$ cat src/rtl/duty_ramp.sv
// Slew-limited fan duty controller.
// A kick-start applies full duty for a fixed number of ticks so that the fan
// overcomes static friction. After that, duty_out walks toward duty_target by
// at most STEP per tick, and holds once it gets there.
// All outputs are registered, so every response appears one clock after its cause.

module duty_ramp #(
    parameter int TICK_DIV   = 100_000,
    parameter int STEP       = 5,
    parameter int KICK_TICKS = 200,
    parameter int KICK_MIN   = 40
) (
    input  logic       clk,
    input  logic       reset_p,
    input  logic       enable,
    input  logic [7:0] duty_target,
    output logic [7:0] duty_out,
    output logic       busy,
    output logic       kick_active
);

    localparam int PW = (TICK_DIV > 1) ? $clog2(TICK_DIV) : 1;
    localparam int KW = (KICK_TICKS > 1) ? $clog2(KICK_TICKS) : 1;

    localparam logic [PW-1:0] PRESC_LAST = PW'(TICK_DIV - 1);
    localparam logic [KW-1:0] KICK_LAST  = KW'(KICK_TICKS - 1);
    localparam logic [7:0]    KICK_MIN8  = 8'(KICK_MIN);
    localparam logic [8:0]    STEP9      = 9'(STEP);

    typedef enum logic [1:0] {
        S_OFF  = 2'd0,
        S_KICK = 2'd1,
        S_RAMP = 2'd2,
        S_HOLD = 2'd3
    } state_t;

    state_t          state_r;
    logic [PW-1:0]   presc_r;
    logic [KW-1:0]   kick_cnt_r;
    logic            tick_s;
    logic [8:0]      duty9_s;
    logic [8:0]      targ9_s;
    logic [8:0]      diff9_s;
    logic [8:0]      step9_s;
    logic [7:0]      ramp_next_s;

    assign tick_s = (presc_r == PRESC_LAST);

    // Next ramp value: step toward the target by at most STEP, using 9-bit math so it cannot wrap.
    always_comb begin
        duty9_s     = {1'b0, duty_out};
        targ9_s     = {1'b0, duty_target};
        diff9_s     = 9'd0;
        step9_s     = 9'd0;
        ramp_next_s = duty_out;
        if (targ9_s > duty9_s) begin
            diff9_s     = targ9_s - duty9_s;
            step9_s     = (diff9_s < STEP9) ? diff9_s : STEP9;
            ramp_next_s = 8'(duty9_s + step9_s);
        end else if (targ9_s < duty9_s) begin
            diff9_s     = duty9_s - targ9_s;
            step9_s     = (diff9_s < STEP9) ? diff9_s : STEP9;
            ramp_next_s = 8'(duty9_s - step9_s);
        end else begin
            ramp_next_s = duty_out;
        end
    end

    // State machine, tick prescaler, kick counter and registered outputs.
    always_ff @(posedge clk) begin
        if (reset_p || !enable) begin
            state_r     <= S_OFF;
            presc_r     <= {PW{1'b0}};
            kick_cnt_r  <= {KW{1'b0}};
            duty_out    <= 8'd0;
            busy        <= 1'b0;
            kick_active <= 1'b0;
        end else begin
            case (state_r)
                S_OFF: begin
                    presc_r    <= {PW{1'b0}};
                    kick_cnt_r <= {KW{1'b0}};
                    if (duty_target >= KICK_MIN8) begin
                        state_r     <= S_KICK;
                        duty_out    <= 8'd255;
                        busy        <= 1'b1;
                        kick_active <= 1'b1;
                    end else if (duty_target != 8'd0) begin
                        state_r     <= S_RAMP;
                        duty_out    <= 8'd0;
                        busy        <= 1'b1;
                        kick_active <= 1'b0;
                    end else begin
                        state_r     <= S_OFF;
                        duty_out    <= 8'd0;
                        busy        <= 1'b0;
                        kick_active <= 1'b0;
                    end
                end
                S_KICK: begin
                    // A zero target cuts the kick short. Other retargets wait for the kick to finish.
                    if (duty_target == 8'd0 || (tick_s && kick_cnt_r == KICK_LAST)) begin
                        state_r     <= S_RAMP;
                        presc_r     <= {PW{1'b0}};
                        kick_cnt_r  <= {KW{1'b0}};
                        kick_active <= 1'b0;
                    end else if (tick_s) begin
                        presc_r    <= {PW{1'b0}};
                        kick_cnt_r <= kick_cnt_r + KW'(1);
                    end else begin
                        presc_r <= presc_r + PW'(1);
                    end
                end
                S_RAMP: begin
                    if (duty_out == duty_target) begin
                        state_r <= (duty_target != 8'd0) ? S_HOLD : S_OFF;
                        presc_r <= {PW{1'b0}};
                        busy    <= 1'b0;
                    end else if (tick_s) begin
                        presc_r  <= {PW{1'b0}};
                        duty_out <= ramp_next_s;
                    end else begin
                        presc_r <= presc_r + PW'(1);
                    end
                end
                S_HOLD: begin
                    // In hold, duty_out equals the old target, so any difference means the target moved.
                    presc_r <= {PW{1'b0}};
                    if (duty_target != duty_out) begin
                        state_r <= S_RAMP;
                        busy    <= 1'b1;
                    end else begin
                        state_r <= S_HOLD;
                    end
                end
                default: begin
                    state_r     <= S_OFF;
                    presc_r     <= {PW{1'b0}};
                    kick_cnt_r  <= {KW{1'b0}};
                    duty_out    <= 8'd0;
                    busy        <= 1'b0;
                    kick_active <= 1'b0;
                end
            endcase
        end
    end

endmodule

$ cat config.mk
export PLATFORM = asap7
export DESIGN_NAME = duty_ramp
export DESIGN_NICKNAME = d
export VERILOG_FILES = /design/src/rtl/duty_ramp.sv
export SDC_FILE = /design/constraint.sdc
export NUM_CORES = 1
export LEC_CHECK = 0
export BUFFER_PORTS_ARGS = -buffer_cell BUFx2_ASAP7_75t_R
export CAP_MARGIN = 20
export CELL_PAD_IN_SITES_DETAIL_PLACEMENT = 0
export CELL_PAD_IN_SITES_GLOBAL_PLACEMENT = 1
export CORE_MARGIN = 2
export CORE_UTILIZATION = 45
export CORNER = BC
export DETAILED_ROUTE_END_ITERATION = 7
export GPL_ROUTABILITY_DRIVEN = 0
export PLACE_DENSITY = 0.81
export SYNTH_ARGS = -nofsm -noshare
export SYNTH_HDL_FRONTEND = slang
export SYNTH_SLANG_ARGS = --single-unit
export TNS_END_PERCENT = 100
$ cat constraint.sdc
# times in ps, capacitances in fF
create_clock -name clk -period 670 [get_ports clk]
set_clock_uncertainty 20 [all_clocks]
set_input_delay 100.5 -clock clk [delete_from_list [all_inputs] [get_ports clk]]
set_output_delay 100.5 -clock clk [all_outputs]
set_load 2 [all_outputs]
$ cat asap7_excerpts/config.mk
# Some lines of asap7/config.mk
# A value set with ?= is a default, which the design's own settings replace.
export DONT_USE_CELLS          = *x1p*_ASAP7* *xp*_ASAP7*
export DONT_USE_CELLS          += SDF* ICG*
export IO_PLACER_H             ?= M4
export IO_PLACER_V             ?= M5
export MIN_ROUTING_LAYER       ?= M2
export MIN_CLK_ROUTING_LAYER   ?= M4
export MAX_ROUTING_LAYER       ?= M7
$ cat asap7_excerpts/tech.lef
# Some lines of asap7/lef/asap7_tech_1x_201209.lef
LAYER M2
  TYPE ROUTING ;
  DIRECTION HORIZONTAL ;
  WIDTH 0.018 ;
  PITCH 0.045 0.036 ;
END M2
LAYER M3
  TYPE ROUTING ;
  DIRECTION VERTICAL ;
  PITCH 0.036 ;
  WIDTH 0.018 ;
END M3
LAYER M4
  TYPE ROUTING ;
  DIRECTION HORIZONTAL ;
  PITCH 0.048 ;
  WIDTH 0.024 ;
END M4
LAYER M5
  TYPE ROUTING ;
  DIRECTION VERTICAL ;
  PITCH 0.048 ;
  WIDTH 0.024 ;
END M5
LAYER M6
  TYPE ROUTING ;
  DIRECTION HORIZONTAL ;
  PITCH 0.064 ;
  WIDTH 0.032 ;
END M6
LAYER M7
  TYPE ROUTING ;
  DIRECTION VERTICAL ;
  PITCH 0.064 ;
  WIDTH 0.032 ;
  TYPE ROUTING ;
  DIRECTION VERTICAL ;
END M7
# Some lines of asap7/lef/asap7sc7p5t_28_R_1x_220121a.lef
SITE asap7sc7p5t
  CLASS CORE ;
  SIZE 0.054 BY 0.270 ;
END asap7sc7p5t
$ cat asap7_excerpts/setRC.tcl
# Some lines of asap7/setRC.tcl
# kohm/um and fF/um, for estimates until the routed wires are extracted.
set_layer_rc -layer M2 -resistance 4.62311E-02 -capacitance 1.84542E-01
set_layer_rc -layer M3 -resistance 3.63251E-02 -capacitance 1.53955E-01
set_layer_rc -layer M4 -resistance 2.03083E-02 -capacitance 1.89434E-01
set_layer_rc -layer M5 -resistance 1.93005E-02 -capacitance 1.71593E-01
set_layer_rc -layer M6 -resistance 1.18619E-02 -capacitance 1.76146E-01
set_layer_rc -layer M7 -resistance 1.25311E-02 -capacitance 1.47030E-01
set_wire_rc -signal -resistance 3.23151E-02 -capacitance 1.73323E-01
set_wire_rc -clock -resistance 5.13971E-02 -capacitance 1.44549E-01
$ cat asap7_excerpts/cells.lib
/* Excerpt of the cell library that the flow read, with its values unchanged. Cells: for some kinds
   of gate, the type with the most instances after synthesis of run 1. It also covers part of the
   worst setup path after layout of run 1. Delay tables are given for some arcs of that path, cut to
   the rows and columns near its slews and loads. Of an arc's conditions, only those that set its
   delay on the path are kept. Further tables are examples, with their first few index points only.
   Units and nominal conditions, the same in each file, are given once. Other cells, attributes and
   tables are omitted. */
/* asap7/lib/NLDM/asap7sc7p5t_AO_RVT_FF_nldm_211120.lib.gz */
library (asap7sc7p5t_AO_RVT_FF_nldm_211120) {
  delay_model : table_lookup;
  capacitive_load_unit (1,ff);
  leakage_power_unit : "1pW";
  time_unit : "1ps";
  voltage_unit : "1V";
  nom_temperature : 0;
  nom_voltage : 0.77;
  operating_conditions (PVT_0P77V_0C) {
    process : 1;
    temperature : 0;
    voltage : 0.77;
  }
  lu_table_template (delay_template_7x7_x1) {
    variable_1 : input_net_transition;
    variable_2 : total_output_net_capacitance;
  }
  cell (AO21x1_ASAP7_75t_R) {
    area : 0.08748;
    leakage_power () {
      value : 82.0151;
    }
    pin (Y) {
      direction : output;
      function : "(A1 * A2) + (B)";
    }
    pin (A1) {
      direction : input;
      capacitance : 0.620008;
    }
    pin (A2) {
      direction : input;
      capacitance : 0.634173;
    }
    pin (B) {
      direction : input;
      capacitance : 0.634463;
    }
  }
  cell (AO22x2_ASAP7_75t_R) {
    area : 0.1458;
    pin (Y) {
      direction : output;
      function : "(A1 * A2) + (B1 * B2)";
      timing () {
        related_pin : "B1";
        timing_sense : positive_unate;
        timing_type : combinational;
        when : "(!A1 * A2 * B2)";
        cell_fall (delay_template_7x7_x1) {
          index_1 ("5, 10, 20");
          index_2 ("1.44, 2.88, 5.76");
          values ( \
            "18.8397, 21.364, 25.5227", \
            "20.2553, 22.7792, 26.9496", \
            "23.4499, 25.9572, 30.1263" \
          );
        }
      }
    }
    pin (A1) {
      direction : input;
      capacitance : 0.572704;
    }
    pin (A2) {
      direction : input;
      capacitance : 0.622443;
    }
    pin (B1) {
      direction : input;
      capacitance : 0.609381;
    }
    pin (B2) {
      direction : input;
      capacitance : 0.648766;
    }
  }
}
/* asap7/lib/NLDM/asap7sc7p5t_INVBUF_RVT_FF_nldm_220122.lib.gz */
library (asap7sc7p5t_INVBUF_RVT_FF_nldm_211120) {
  lu_table_template (delay_template_7x7_x1) {
    variable_1 : input_net_transition;
    variable_2 : total_output_net_capacitance;
  }
  cell (INVx1_ASAP7_75t_R) {
    area : 0.04374;
    leakage_power () {
      value : 32.6162;
    }
    pin (Y) {
      direction : output;
      function : "!A";
      timing () {
        related_pin : "A";
        timing_sense : negative_unate;
        timing_type : combinational;
        cell_rise (delay_template_7x7_x1) {
          index_1 ("5, 10, 20, 40, 80, 160");
          index_2 ("0.72, 1.44, 2.88, 5.76, 11.52");
          values ( \
            "5.14806, 7.10554, 10.9386, 18.4988, 33.611", \
            "6.61307, 8.77241, 12.5882, 20.1878, 35.2695", \
            "8.68634, 11.5546, 16.0743, 23.6779, 38.7117", \
            "11.5826, 15.3862, 21.4407, 30.6086, 45.8807", \
            "15.5679, 20.7902, 28.861, 41.2033, 59.6935", \
            "21.3729, 28.3053, 39.0587, 55.8996, 80.5968" \
          );
        }
      }
    }
    pin (A) {
      direction : input;
      capacitance : 0.683716;
    }
  }
}
/* asap7/lib/NLDM/asap7sc7p5t_SIMPLE_RVT_FF_nldm_211120.lib.gz */
library (asap7sc7p5t_SIMPLE_RVT_FF_nldm_250407) {
  lu_table_template (delay_template_7x7) {
    variable_1 : input_net_transition;
    variable_2 : total_output_net_capacitance;
  }
  power_lut_template (power_template_7x7) {
    variable_1 : input_transition_time;
    variable_2 : total_output_net_capacitance;
  }
  cell (AND3x1_ASAP7_75t_R) {
    area : 0.08748;
    cell_leakage_power : 64.4823;
    leakage_power () {
      value : 64.4823;
    }
    pin (Y) {
      direction : output;
      function : "(A * B * C)";
    }
    pin (A) {
      direction : input;
      capacitance : 0.653322;
    }
    pin (B) {
      direction : input;
      capacitance : 0.612447;
    }
    pin (C) {
      direction : input;
      capacitance : 0.645417;
    }
  }
  cell (MAJx2_ASAP7_75t_R) {
    area : 0.13122;
    pin (Y) {
      direction : output;
      function : "(A * B) + (A * C) + (B * C)";
      timing () {
        related_pin : "B";
        timing_sense : positive_unate;
        timing_type : combinational;
        when : "(!A * C)";
        cell_rise (delay_template_7x7) {
          index_1 ("10, 20");
          index_2 ("1.44, 2.88");
          values ( \
            "19.7697, 22.3557", \
            "22.6044, 25.1726" \
          );
        }
      }
    }
    pin (A) {
      direction : input;
      capacitance : 0.660089;
    }
    pin (B) {
      direction : input;
      capacitance : 1.2507;
    }
    pin (C) {
      direction : input;
      capacitance : 1.07706;
    }
  }
  cell (NAND2x1_ASAP7_75t_R) {
    area : 0.08748;
    cell_leakage_power : 73.0228;
    leakage_power () {
      value : 73.0228;
    }
    pin (Y) {
      direction : output;
      function : "(!A) + (!B)";
      internal_power () {
        related_pin : "B";
        rise_power (power_template_7x7) {
          index_1 ("5, 10, 20");
          index_2 ("0.72, 1.44");
          values ( \
            "0.258992, 0.283162", \
            "0.236216, 0.257186", \
            "0.228164, 0.240709" \
          );
        }
      }
    }
    pin (A) {
      direction : input;
      capacitance : 1.07898;
    }
    pin (B) {
      direction : input;
      capacitance : 1.08055;
    }
  }
  cell (OR4x1_ASAP7_75t_R) {
    area : 0.10206;
    pin (Y) {
      direction : output;
      function : "(A) + (B) + (C) + (D)";
      timing () {
        related_pin : "B";
        timing_sense : positive_unate;
        timing_type : combinational;
        cell_fall (delay_template_7x7) {
          index_1 ("5, 10, 20, 40");
          index_2 ("1.44, 2.88");
          values ( \
            "26.6206, 31.3224", \
            "27.5613, 32.2623", \
            "29.6945, 34.3977", \
            "33.656, 38.4304" \
          );
        }
      }
    }
    pin (A) {
      direction : input;
      capacitance : 0.65693;
    }
    pin (B) {
      direction : input;
      capacitance : 0.613645;
    }
    pin (C) {
      direction : input;
      capacitance : 0.612334;
    }
    pin (D) {
      direction : input;
      capacitance : 0.630443;
    }
  }
}
/* asap7/lib/NLDM/asap7sc7p5t_SEQ_RVT_FF_nldm_220123.lib */
library (asap7sc7p5t_SEQ_RVT_FF_nldm_220123) {
  power_lut_template (passive_power_template_7x1) {
    variable_1 : input_transition_time;
  }
  cell (DFFHQNx1_ASAP7_75t_R) {
    area : 0.2916;
    leakage_power () {
      value : 150.698;
    }
    pin (QN) {
      direction : output;
      function : "IQN";
    }
    pin (CLK) {
      direction : input;
      capacitance : 0.52201;
      internal_power () {
        when : "(!D * !QN)";
        fall_power (passive_power_template_7x1) {
          index_1 ("5, 10");
          values ( \
            "0.729938, 0.724046" \
          );
        }
      }
    }
    pin (D) {
      direction : input;
      capacitance : 0.62135;
    }
    ff (IQN,IQNN) {
      clocked_on : "CLK";
      next_state : "!D";
    }
  }
}
Yosys cells after proc, flatten, opt, wreduce, memory -nomap -nowiden

Cells that the tools add are included.

Add/sub/neg operators: 6
Order comparisons: 5
Equality and inequality tests: 14
Multiplexer cells: 30
Reductions and logical operators: 16

Operators with widths:

| cell                    | count |
|---|---|
| $mux W8                 | 9 |
| $mux W17                | 3 |
| $pmux W17 S3            | 1 |
| $pmux W8 S2             | 2 |
| $lt A9 B3 Y1 const B    | 2 |
| $sub A8 B8 Y9           | 2 |
| $add A17 B1 Y17 const B | 1 |
| $eq A17 B17 Y1 const B  | 1 |
| $mux W2                 | 5 |
| $ne A2 B2 Y1 const B    | 5 |
| $add A8 B1 Y8 const B   | 1 |
| $add A8 B8 Y8           | 1 |
| $eq A8 B8 Y1            | 1 |
| $eq A8 B8 Y1 const B    | 1 |
| $ge A8 B6 Y1 const B    | 1 |
| $gt A8 B8 Y1            | 1 |
| $logic_not A8 Y1        | 1 |
| $lt A8 B8 Y1            | 1 |
| $ne A8 B8 Y1            | 1 |
| $pmux W2 S4             | 1 |
| $reduce_bool A8 Y1      | 1 |
| $sub A8 B8 Y8           | 1 |
| $mux W1                 | 7 |
| $ne A3 B3 Y1 const B    | 2 |
| 14 further kinds        | 19 |

Bits in registers: 37
Word-level logic and storage cells: 77

Longest topological paths before layout

Gate-level depths: netlist of run 1.

Depth after elaboration: 9
Depth in mapped cells: 18

Worst setup path after synthesis of run 1

No wires, ideal clock.

Path type: input-to-reg
Start point: in duty_target[0]
End point: reg duty_out[4]
Library setup time: 15.2 ps
Arrival: 443.0 ps
Setup slack: 191.8 ps
Stages on the path: 17
Cells stage by stage: BUFx3 > NOR2x1 > FAx1 > MAJx2 > MAJx2 > AO22x2 > AND2x4 > OR4x1 > OR2x2 > OAI21x1 > INVx1 > FAx1 > MAJx2 > MAJx2 > XNOR2x1 > AO21x1 > OA211x2

Longest elaborated chain between the ends: 9

Ends and longest elaborated chain:

| element                | line | source |
|---|---|---|
| start: declaration     | 16   | `input logic [7:0] duty_target,` |
| $sub A8 B8 Y9          | 61   | `diff9_s = duty9_s - targ9_s;` |
| $lt A9 B3 Y1           | 62   | `step9_s = (diff9_s < STEP9) ? diff9_s : STEP9;` |
| $mux W8                | 62   |  |
| $sub A8 B8 Y8          | 63   | `ramp_next_s = 8'(duty9_s - step9_s);` |
| $mux W8                | 60   | `end else if (targ9_s < duty9_s) begin` |
| $mux W8                | 56   | `if (targ9_s > duty9_s) begin` |
| $mux W8                | 119  | `end else if (tick_s) begin` |
| $mux W8                | 115  | `if (duty_out == duty_target) begin` |
| $pmux W8 S2            | 79   | `case (state_r)` |
| end signal: assignment | 121  | `duty_out <= ramp_next_s;` |
| end: declaration       | 17   | `output logic [7:0] duty_out,` |

Several ways; a longest one is shown, not always the timed one. The select of a mux whose other input is x is not followed.
A chain may end at the register's enable or synchronous reset.

Worst setup path after layout of run 1

Start point: reg duty_out[1]
End point: reg duty_out[6]

Longest elaborated chain between the ends: 9

Ends and longest elaborated chain:

| element       | line |
|---|---|
| $sub A8 B8 Y9 | 61 |
| $lt A9 B3 Y1  | 62 |
| $mux W8       | 62 |
| $sub A8 B8 Y8 | 63 |
| $mux W8       | 60 |
| $mux W8       | 56 |
| $mux W8       | 119 |
| $mux W8       | 115 |
| $pmux W8 S2   | 79 |

Several ways; a longest one is shown, not always the timed one. The select of a mux whose other input is x is not followed.

Cells and area after synthesis of run 1, for the excerpt's cell types

Instances and area:

| cell type                     | count | area of all instances (um^2) |
|---|---|---|
| DFFHQNx1                      | 37    | 10.789 |
| INVx1                         | 33    | 1.443 |
| NAND2x1                       | 31    | 2.712 |
| AND3x1                        | 29    | 2.537 |
| AO21x1                        | 21    | 1.837 |
| MAJx2                         | 11    | 1.443 |
| OR4x1                         | 6     | 0.612 |
| AO22x2                        | 1     | 0.146 |
| types not in the excerpt (30) | 185   | 21.739 |
| total                         | 354   | 43.259 |

Worst setup path after layout of run 1, arc by arc

With extracted wires. A load is pins plus wire; the timer also models wire resistance, so a delay can differ from the table's value at that load.

Path type: reg-to-reg
Launch clock arrival: 39.4 ps

Arcs:

| cell type | arc       | transitions  | input wire delay (ps) | input transition (ps) | load (fF) | cell delay (ps) | output arrival (ps) |
|---|---|---|---|---|---|---|---|
| DFFHQNx1  | CLK -> QN | rise -> fall | 0.0                   | 28.3                  | 5.99      | 56.5            | 95.9 |
| INVx1     | A -> Y    | fall -> rise | 0.5                   | 40.5                  | 8.13      | 36.5            | 132.9 |
| FAx1      | B -> CON  | rise -> fall | 1.5                   | 56.3                  | 2.48      | 32.7            | 167.1 |
| MAJx2     | C -> Y    | fall -> fall | 0.2                   | 40.8                  | 1.21      | 26.9            | 194.2 |
| MAJx2     | C -> Y    | fall -> fall | 0.1                   | 10.0                  | 2.27      | 22.2            | 216.5 |
| AO22x2    | B1 -> Y   | fall -> fall | 0.1                   | 12.4                  | 3.77      | 24.7            | 241.4 |
| AND2x4    | A -> Y    | fall -> fall | 0.3                   | 14.5                  | 8.70      | 21.2            | 262.9 |
| OR4x1     | B -> Y    | fall -> fall | 0.4                   | 15.4                  | 2.10      | 30.8            | 294.1 |
| OA33x2    | B3 -> Y   | fall -> fall | 0.1                   | 17.3                  | 1.42      | 28.0            | 322.1 |
| AND2x4    | B -> Y    | fall -> fall | 0.2                   | 11.9                  | 1.93      | 14.9            | 337.2 |
| INVx1     | A -> Y    | fall -> rise | 0.1                   | 7.2                   | 1.79      | 8.7             | 346.0 |
| FAx1      | CI -> CON | rise -> fall | 0.1                   | 13.0                  | 3.37      | 24.3            | 370.5 |
| INVx1     | A -> Y    | fall -> rise | 0.2                   | 45.6                  | 1.28      | 15.2            | 385.9 |
| MAJx2     | B -> Y    | rise -> rise | 0.1                   | 18.3                  | 0.87      | 21.1            | 407.1 |
| AND5x1    | E -> Y    | rise -> rise | 0.1                   | 7.8                   | 1.46      | 31.7            | 438.9 |
| AOI21x1   | B -> Y    | rise -> fall | 0.1                   | 16.7                  | 1.98      | 10.7            | 449.7 |
| AO21x1    | A2 -> Y   | fall -> fall | 0.2                   | 15.1                  | 1.14      | 17.4            | 467.4 |
| AOI221x1  | A2 -> Y   | fall -> rise | 0.1                   | 9.6                   | 0.73      | 11.7            | 479.2 |

Arrival: 479.2 ps
Required time: 675.9 ps
Setup slack: 196.6 ps

==> impl_results.md, run 1 <==
- Post-synthesis simple-gate area fraction: 0.325
- Layout cell share with drive strength beyond 1: 0.378
- Detailed placer's ending HPWL: 641 um
- Routed vias: 3111
- Top area cells in the synthesized netlist: DFFHQNx1, NAND2x1, AND3x1
- Initial DRC count: 57
- Commonest non-fill, non-tap cells in the layout: DFFHQNx1, INVx1, NAND2x1, AND3x1, BUFx2
- Hold crit path type: reg2reg
- Pwr/cell area: 4950 nW/um2
- Hold_buf cts: 0
- Yosys warning count: 1
- Final wirelength: 802 um
- Die X: 13.8 um
- # IOs: 21
- Initial Util: 0.471
- Synthesized area: 43.3 um2
- Most common flop cell mapped by yosys: DFFHQNx1
- Flop2flop setup slack: 197 ps
- # diodes: 0
- Post-synthesis adder-cell area fraction: 0.0475
- Crit path DAT: 479 ps
- Worst Path Buf+Inv: 3
- Worst-path cell chain: INVx1, FAx1, MAJx2, MAJx2, AO22x2, AND2x4, OR4x1, OA33x2, AND2x4, INVx1, FAx1, INVx1, MAJx2, AND5x1, AOI21x1, AO21x1, AOI221x1
- Routed wl M4: 72 um
- Worst Reg-to-Reg Cells: 17
- Status: complete, no violations
- Highest clock rate: 2110 MHz
- Routed wl M3: 363 um
- Seq/Total Area, Yosys: 0.249
- Root Buffer Master: BUFx2
- Flops & latches, synth: 37
- Crit path launch type: register
- Synth Net Count: 368
- Number of setup buffers added after CTS: 0
- Area delta synth->final: 6.50%
- WL per Instance: 1.83 um
- Worst-Skew Late Latency: 40 ps
- # rows: 35
- Die area: 191 um2
- Crit share post-route: 0.707
- Setup CP Type: reg2reg
- CTS HTree Levels: 2
- Global route total overflow: 0
- Final setup viols: 0
- CTS tree: done
- Fin crit period: 473 ps
- Yosys top cell by area: DFFHQNx1
- Hold path endpoint: kick_active
- Total global-route track usage: 0.0502
- Share of flip-flops with an asynchronous set or reset: 0
- DR DRC count: 0
- Buffers on Ports: 20
- Vias per inst: 7.10
- Least-Margin Pin Slew: 77.6 ps
- Reg-to-Reg Start: duty_out[1]
- Placed cells: 430
- Pleak: 0.0302 uW
- Slowest CP cell: DFFHQNx1
- Total CTS buffers: 5
- Area share of the largest cell type after synthesis: 0.249
- First-pass GRT wire length: 1310 um
- Die Span Y: 13.8 um
- Hold Violations, Final: 0
- CP top delay family: adder cells
- Required time of the critical path: 676 ps
- Clk sinks: 37
- Setup_tns: 0 ps
- Main combinational cell family by area after synthesis: simple AND/OR/NAND/NOR gates
- Largest net degree at the start of global routing: 15
- Hold depth: 2
- Max Cap Violations: 0
- Worst VDD drop: 0.00119 V
- Finished Layout Cells: 438
- Post-DRT Antenna Nets: 0
- Hold_sp: kick_active
- Fin. max-slew vios: 0
- CP endpoint kind: register
- RSZ-0062 raised after global routing: false
- Core area: 91.9 um2
- Cell variety after synth: 38
- RR Endpoint: duty_out[6]
- Crit Path Max Fanout: 10
- XOR/XNOR Fraction of Synth Area: 0.116
- Post-synthesis compound-gate area fraction: 0.200
- Vias in the first global route: 2797
- Post-CTS sizing: 0
- M2 wire length: 356 um
- Final nets: 381
- Slew HR: 0.758
- CTS max path bufs: 2
- Avg Cell Area, Syn: 0.122 um2
- Post-Synthesis Cells: 354
- Pre-antenna DRT Iters: 4
- Critical Path Max Stage Delay: 57 ps
- Commonest non-fill, non-tap cell in the layout: DFFHQNx1
- Clk slew on worst S/H paths: 28 ps
logic make-up (layout without fill, tap and decap cells):
| logic type | count (synthesis) | in the layout |
|---|---|---|
| adders and majority gates | 14 | 14 |
| and+or+nand+nor | 151 | 151 |
| AOI/OAI and AO/OA | 74 | 74 |
| xor gates and xnor gates | 31 | 31 |
| buffers and inverters | 47 | 61 |
| DFF | 37 | 37 |
cell type report:
type                    count  area, um2
clock buffers               6      0.437
clock inverters             2      0.175
fillers                   495       45.8
inverters                  33       1.44
multi-input cells         270       29.7
flip-flops and latches     37       10.8
well taps                  70       2.04
repair buffers             20       1.46
state kept, by name (all words and copies together) (netlist names):
register,count
kick_active,1
state_r,2
presc_r,17
duty_out,8
kick_cnt_r,8
busy,1
cells in the mapped netlist, drive strengths merged (10+ instances only):
master and instances:
OA21 12, XNOR2 17, NAND2 32, DFFHQN 37, AND3 30, OA211 11
BUF 14, OR2 15, AO21 21, XOR2 14, OAI21 10, INV 33
AND2 23, MAJ 11, AND4 10, OR3 21
how the worst max path moves through the flow:
stage | start | slack [ps] | depth (start not counted) | endpoint
floorplan | duty_target[0] | 192 | 17 | duty_out[4]
global placement | duty_target[1] | 172 | 17 | duty_out[4]
detailed placement | duty_target[1] | 166 | 17 | duty_out[4]
CTS | duty_out[1] | 199 | 17 | duty_out[6]
global route | duty_out[1] | 185 | 17 | duty_out[6]
finish | duty_out[1] | 197 | 17 | duty_out[6]
layer usage:
layer,vias up,GRT usage,share of wire
M5,0,0.00772,0.012
M7,-,0,0
M4,14,0.0151,0.090
M2,1692,0.130,0.44
M1,1251,-,-
M6,0,0,0
M3,154,0.0915,0.45
stage by stage:
step           cell area, um2  hold WS [ps]  power (uW)  utilization  setup WS (ps)
6_report                 46.1          26.9         228        0.502            197
5_1_grt                  46.1          29.8         235        0.502            185
4_1_cts                  46.1          27.0         229        0.502            199
3_5_place_dp             45.5          25.9         187        0.495            166
3_3_place_gp             45.5          25.4         187        0.495            172
2_1_floorplan            43.3          24.2         178            -            192
power breakdown:
group          switching (uW)  total [uW]  internal, uW
sequential               5.49        91.1          85.6
clock                    30.4        44.6          14.1
combinational            44.4        92.5          48.1
tightest hold or removal path, cell delays in order (launching register included):
cell and delay (ps):
DFFHQNx1 41, AO21x1 13, AOI21x1 6
Power figures use the tool's default switching activity.
==> run 2, diff against run 1 <==
clock period = 486 ps   (was 670 ps; I/O delays follow)
==> run 2 against run 1 <==
Critical path depth did not move. Combinational power rose by 43%. Sequential share of layout area fell by 0.49 points. Sequential power rose by 37%. Die area did not move. Largest cell class unchanged.
==> impl_results.md, run 2 (same netlist as run 1, synthesis figures left out) <==
- Status: complete, no violations
- Total CTS buffers: 5 (unchanged)
- Finished Layout Cells: 443 (+1.1%)
- Pleak: 0.0312 uW (+3.6%)
- Post-CTS sizing: 0 (unchanged)
- Reg-to-Reg Start: duty_out[0]
- Crit share post-route: 0.903 (+0.196)
- Clock power share: 0.284 (+0.089)
- CTS max path bufs: 2 (unchanged)
- Final nets: 386 (+1.3%)
- DR DRC count: 0 (unchanged)
- Worst VDD drop: 0.00325 V (+170%)
- Root Buffer Master: BUFx2
- Final wirelength: 820 um (+2.2%)
- Total global-route track usage: 0.0517 (+0.00152)
- Buffers on Ports: 20 (unchanged)
- Detailed placer's ending HPWL: 640 um (-0.12%)
- Crit path DAT: 446 ps (-33 ps)
- Number of flip-flops under the largest register name: 17 (unchanged)
- Fin crit period: 439 ps (-34.6 ps)
- Comb power frac: 0.367 (-0.038)
- Area delta synth->final: 8.76%
- Die Span Y: 13.8 um (unchanged)
- Largest Register: presc_r
- Die area: 191 um2 (unchanged)
- Fin. max-slew vios: 0 (unchanged)
- Hold Violations, Final: 0 (unchanged)
- Sw Pwr: 114 uW (+42%)
- Clk sinks: 37 (unchanged)
- Reg power frac: 0.349 (-0.050)
- Crit Path Max Fanout: 7 (-3)
- CP Launch Point: duty_out[0]
- Hold_buf cts: 0 (unchanged)
- Crit path launch type: register
- Worst-Skew Late Latency: 41 ps (about the same)
- WL per Instance: 1.85 um (+1.1%)
- Hold_sp: kick_active
- First-pass GRT wire length: 1360 um (+3.7%)
- Pre-antenna DRT Iters: 4 (unchanged)
- Core area: 91.9 um2 (unchanged)
- Switching Share: 0.319 (-0.0332)
- Hold crit path type: reg2reg
- Layout cell share with drive strength beyond 1: 0.386 (+0.00834)
- # rows: 35 (unchanged)
- Max Cap Violations: 0 (unchanged)
- CP endpoint kind: register
- Setup_tns: 0 ps (unchanged)
- # diodes: 0 (unchanged)
- RSZ-0062 raised after global routing: false
- Clk slew on worst S/H paths: 30 ps (+2 ps)
- Setup CP Type: reg2reg
- Pwr/cell area: 7620 nW/um2 (+54%)
- Internal power: 244 uW (+65%)
- Routed vias: 3167 (+1.8%)
- Largest regs: presc_r x17, duty_out x8, kick_cnt_r x8
- CTS HTree Levels: 2 (unchanged)
- Vias per inst: 7.15 (+0.65%)
- Global route total overflow: 0 (unchanged)
- # IOs: 21 (unchanged)
- Highest clock rate: 2280 MHz (+7.9%)
- Initial Util: 0.471 (unchanged)
- Required time of the critical path: 493 ps (-183 ps)
- Final setup viols: 0 (unchanged)
- Largest net degree at the start of global routing: 15 (unchanged)
- Initial DRC count: 115 (+100%)
- Placed cells: 435 (+1.2%)
- Least-Margin Pin Slew: 75.2 ps (-2.34 ps)
- Commonest non-fill, non-tap cells in the layout: DFFHQNx1, INVx1, NAND2x1, AND3x1, BUFx2
- Vias in the first global route: 2782 (-0.54%)
- Number of setup buffers added after CTS: 0 (unchanged)
- Slew HR: 0.765 (+0.00731)
- CTS tree: done
- Commonest non-fill, non-tap cell in the layout: DFFHQNx1
- Post-DRT Antenna Nets: 0 (unchanged)
- Die X: 13.8 um (unchanged)
## run 2: final timing paths
check	to	slack, ps	cells after the start
min reg2reg	kick_active	28	2
max reg2reg	duty_out[6]	47	17
max	duty_out[6]	47	17
min	kick_active	28	2
## run 2: stage by stage
stage / area, um2 / setup WS (ps) / total power (uW) / utilization / hold slack, ps
finish: 47.0 / 47.2 / 359 / 0.512 / 27.6
global route: 47.0 / 32.5 / 370 / 0.512 / 29.9
detailed placement: 45.9 / 21.1 / 261 / 0.500 / 26.3
floorplan: 43.3 / 35.4 / 246 / - / 24.2
global placement: 45.9 / 26.0 / 261 / 0.500 / 25.3
CTS: 47.0 / 48.5 / 360 / 0.512 / 28.0
## run 2: final cells by class
| cell class | instances | area [um2] |
|---|---|---|
| clock buffer | 7 | 1.04 |
| clock inverter | 1 | 0.117 |
| fill | 498 | 44.8 |
| inverter | 33 | 1.44 |
| multi-input combinational | 270 | 29.7 |
| sequential | 37 | 10.8 |
| tap | 70 | 2.04 |
| timing repair buffer | 25 | 1.90 |
## run 2: per-layer routing
| metal | GRT usage | vias to the layer above | wire length [um] |
|---|---|---|---|
| M7 | 0 | - | 0 |
| M6 | 0 | 0 | 0 |
| M5 | 0.00585 | 0 | 11 |
| M4 | 0.0167 | 18 | 67 |
| M3 | 0.0908 | 168 | 371 |
| M2 | 0.139 | 1721 | 371 |
| M1 | - | 1260 | - |
## run 2: worst max-delay path, cell delays in order, from the launching register on
cell and delay, ps:
DFFHQNx1 62, NOR2x1 20, FAx1 26, MAJx2 23, MAJx2 20, XNOR2x2 23, AND4x1 29, AND3x4 24
AO31x2 17, OAI21x1 11, INVx1 12, FAx1 26, INVx1 15, MAJx2 21, AND5x1 31, AOI21x1 11
AO21x1 17, AOI221x1 11
## run 2: power groups by stage
stage	logic, uW	registers, uW	clock network [uW]
global route	137	126	107
floorplan	121	125	0
detailed placement	131	130	0
global placement	131	130	0
CTS	131	125	103
finish	132	125	102
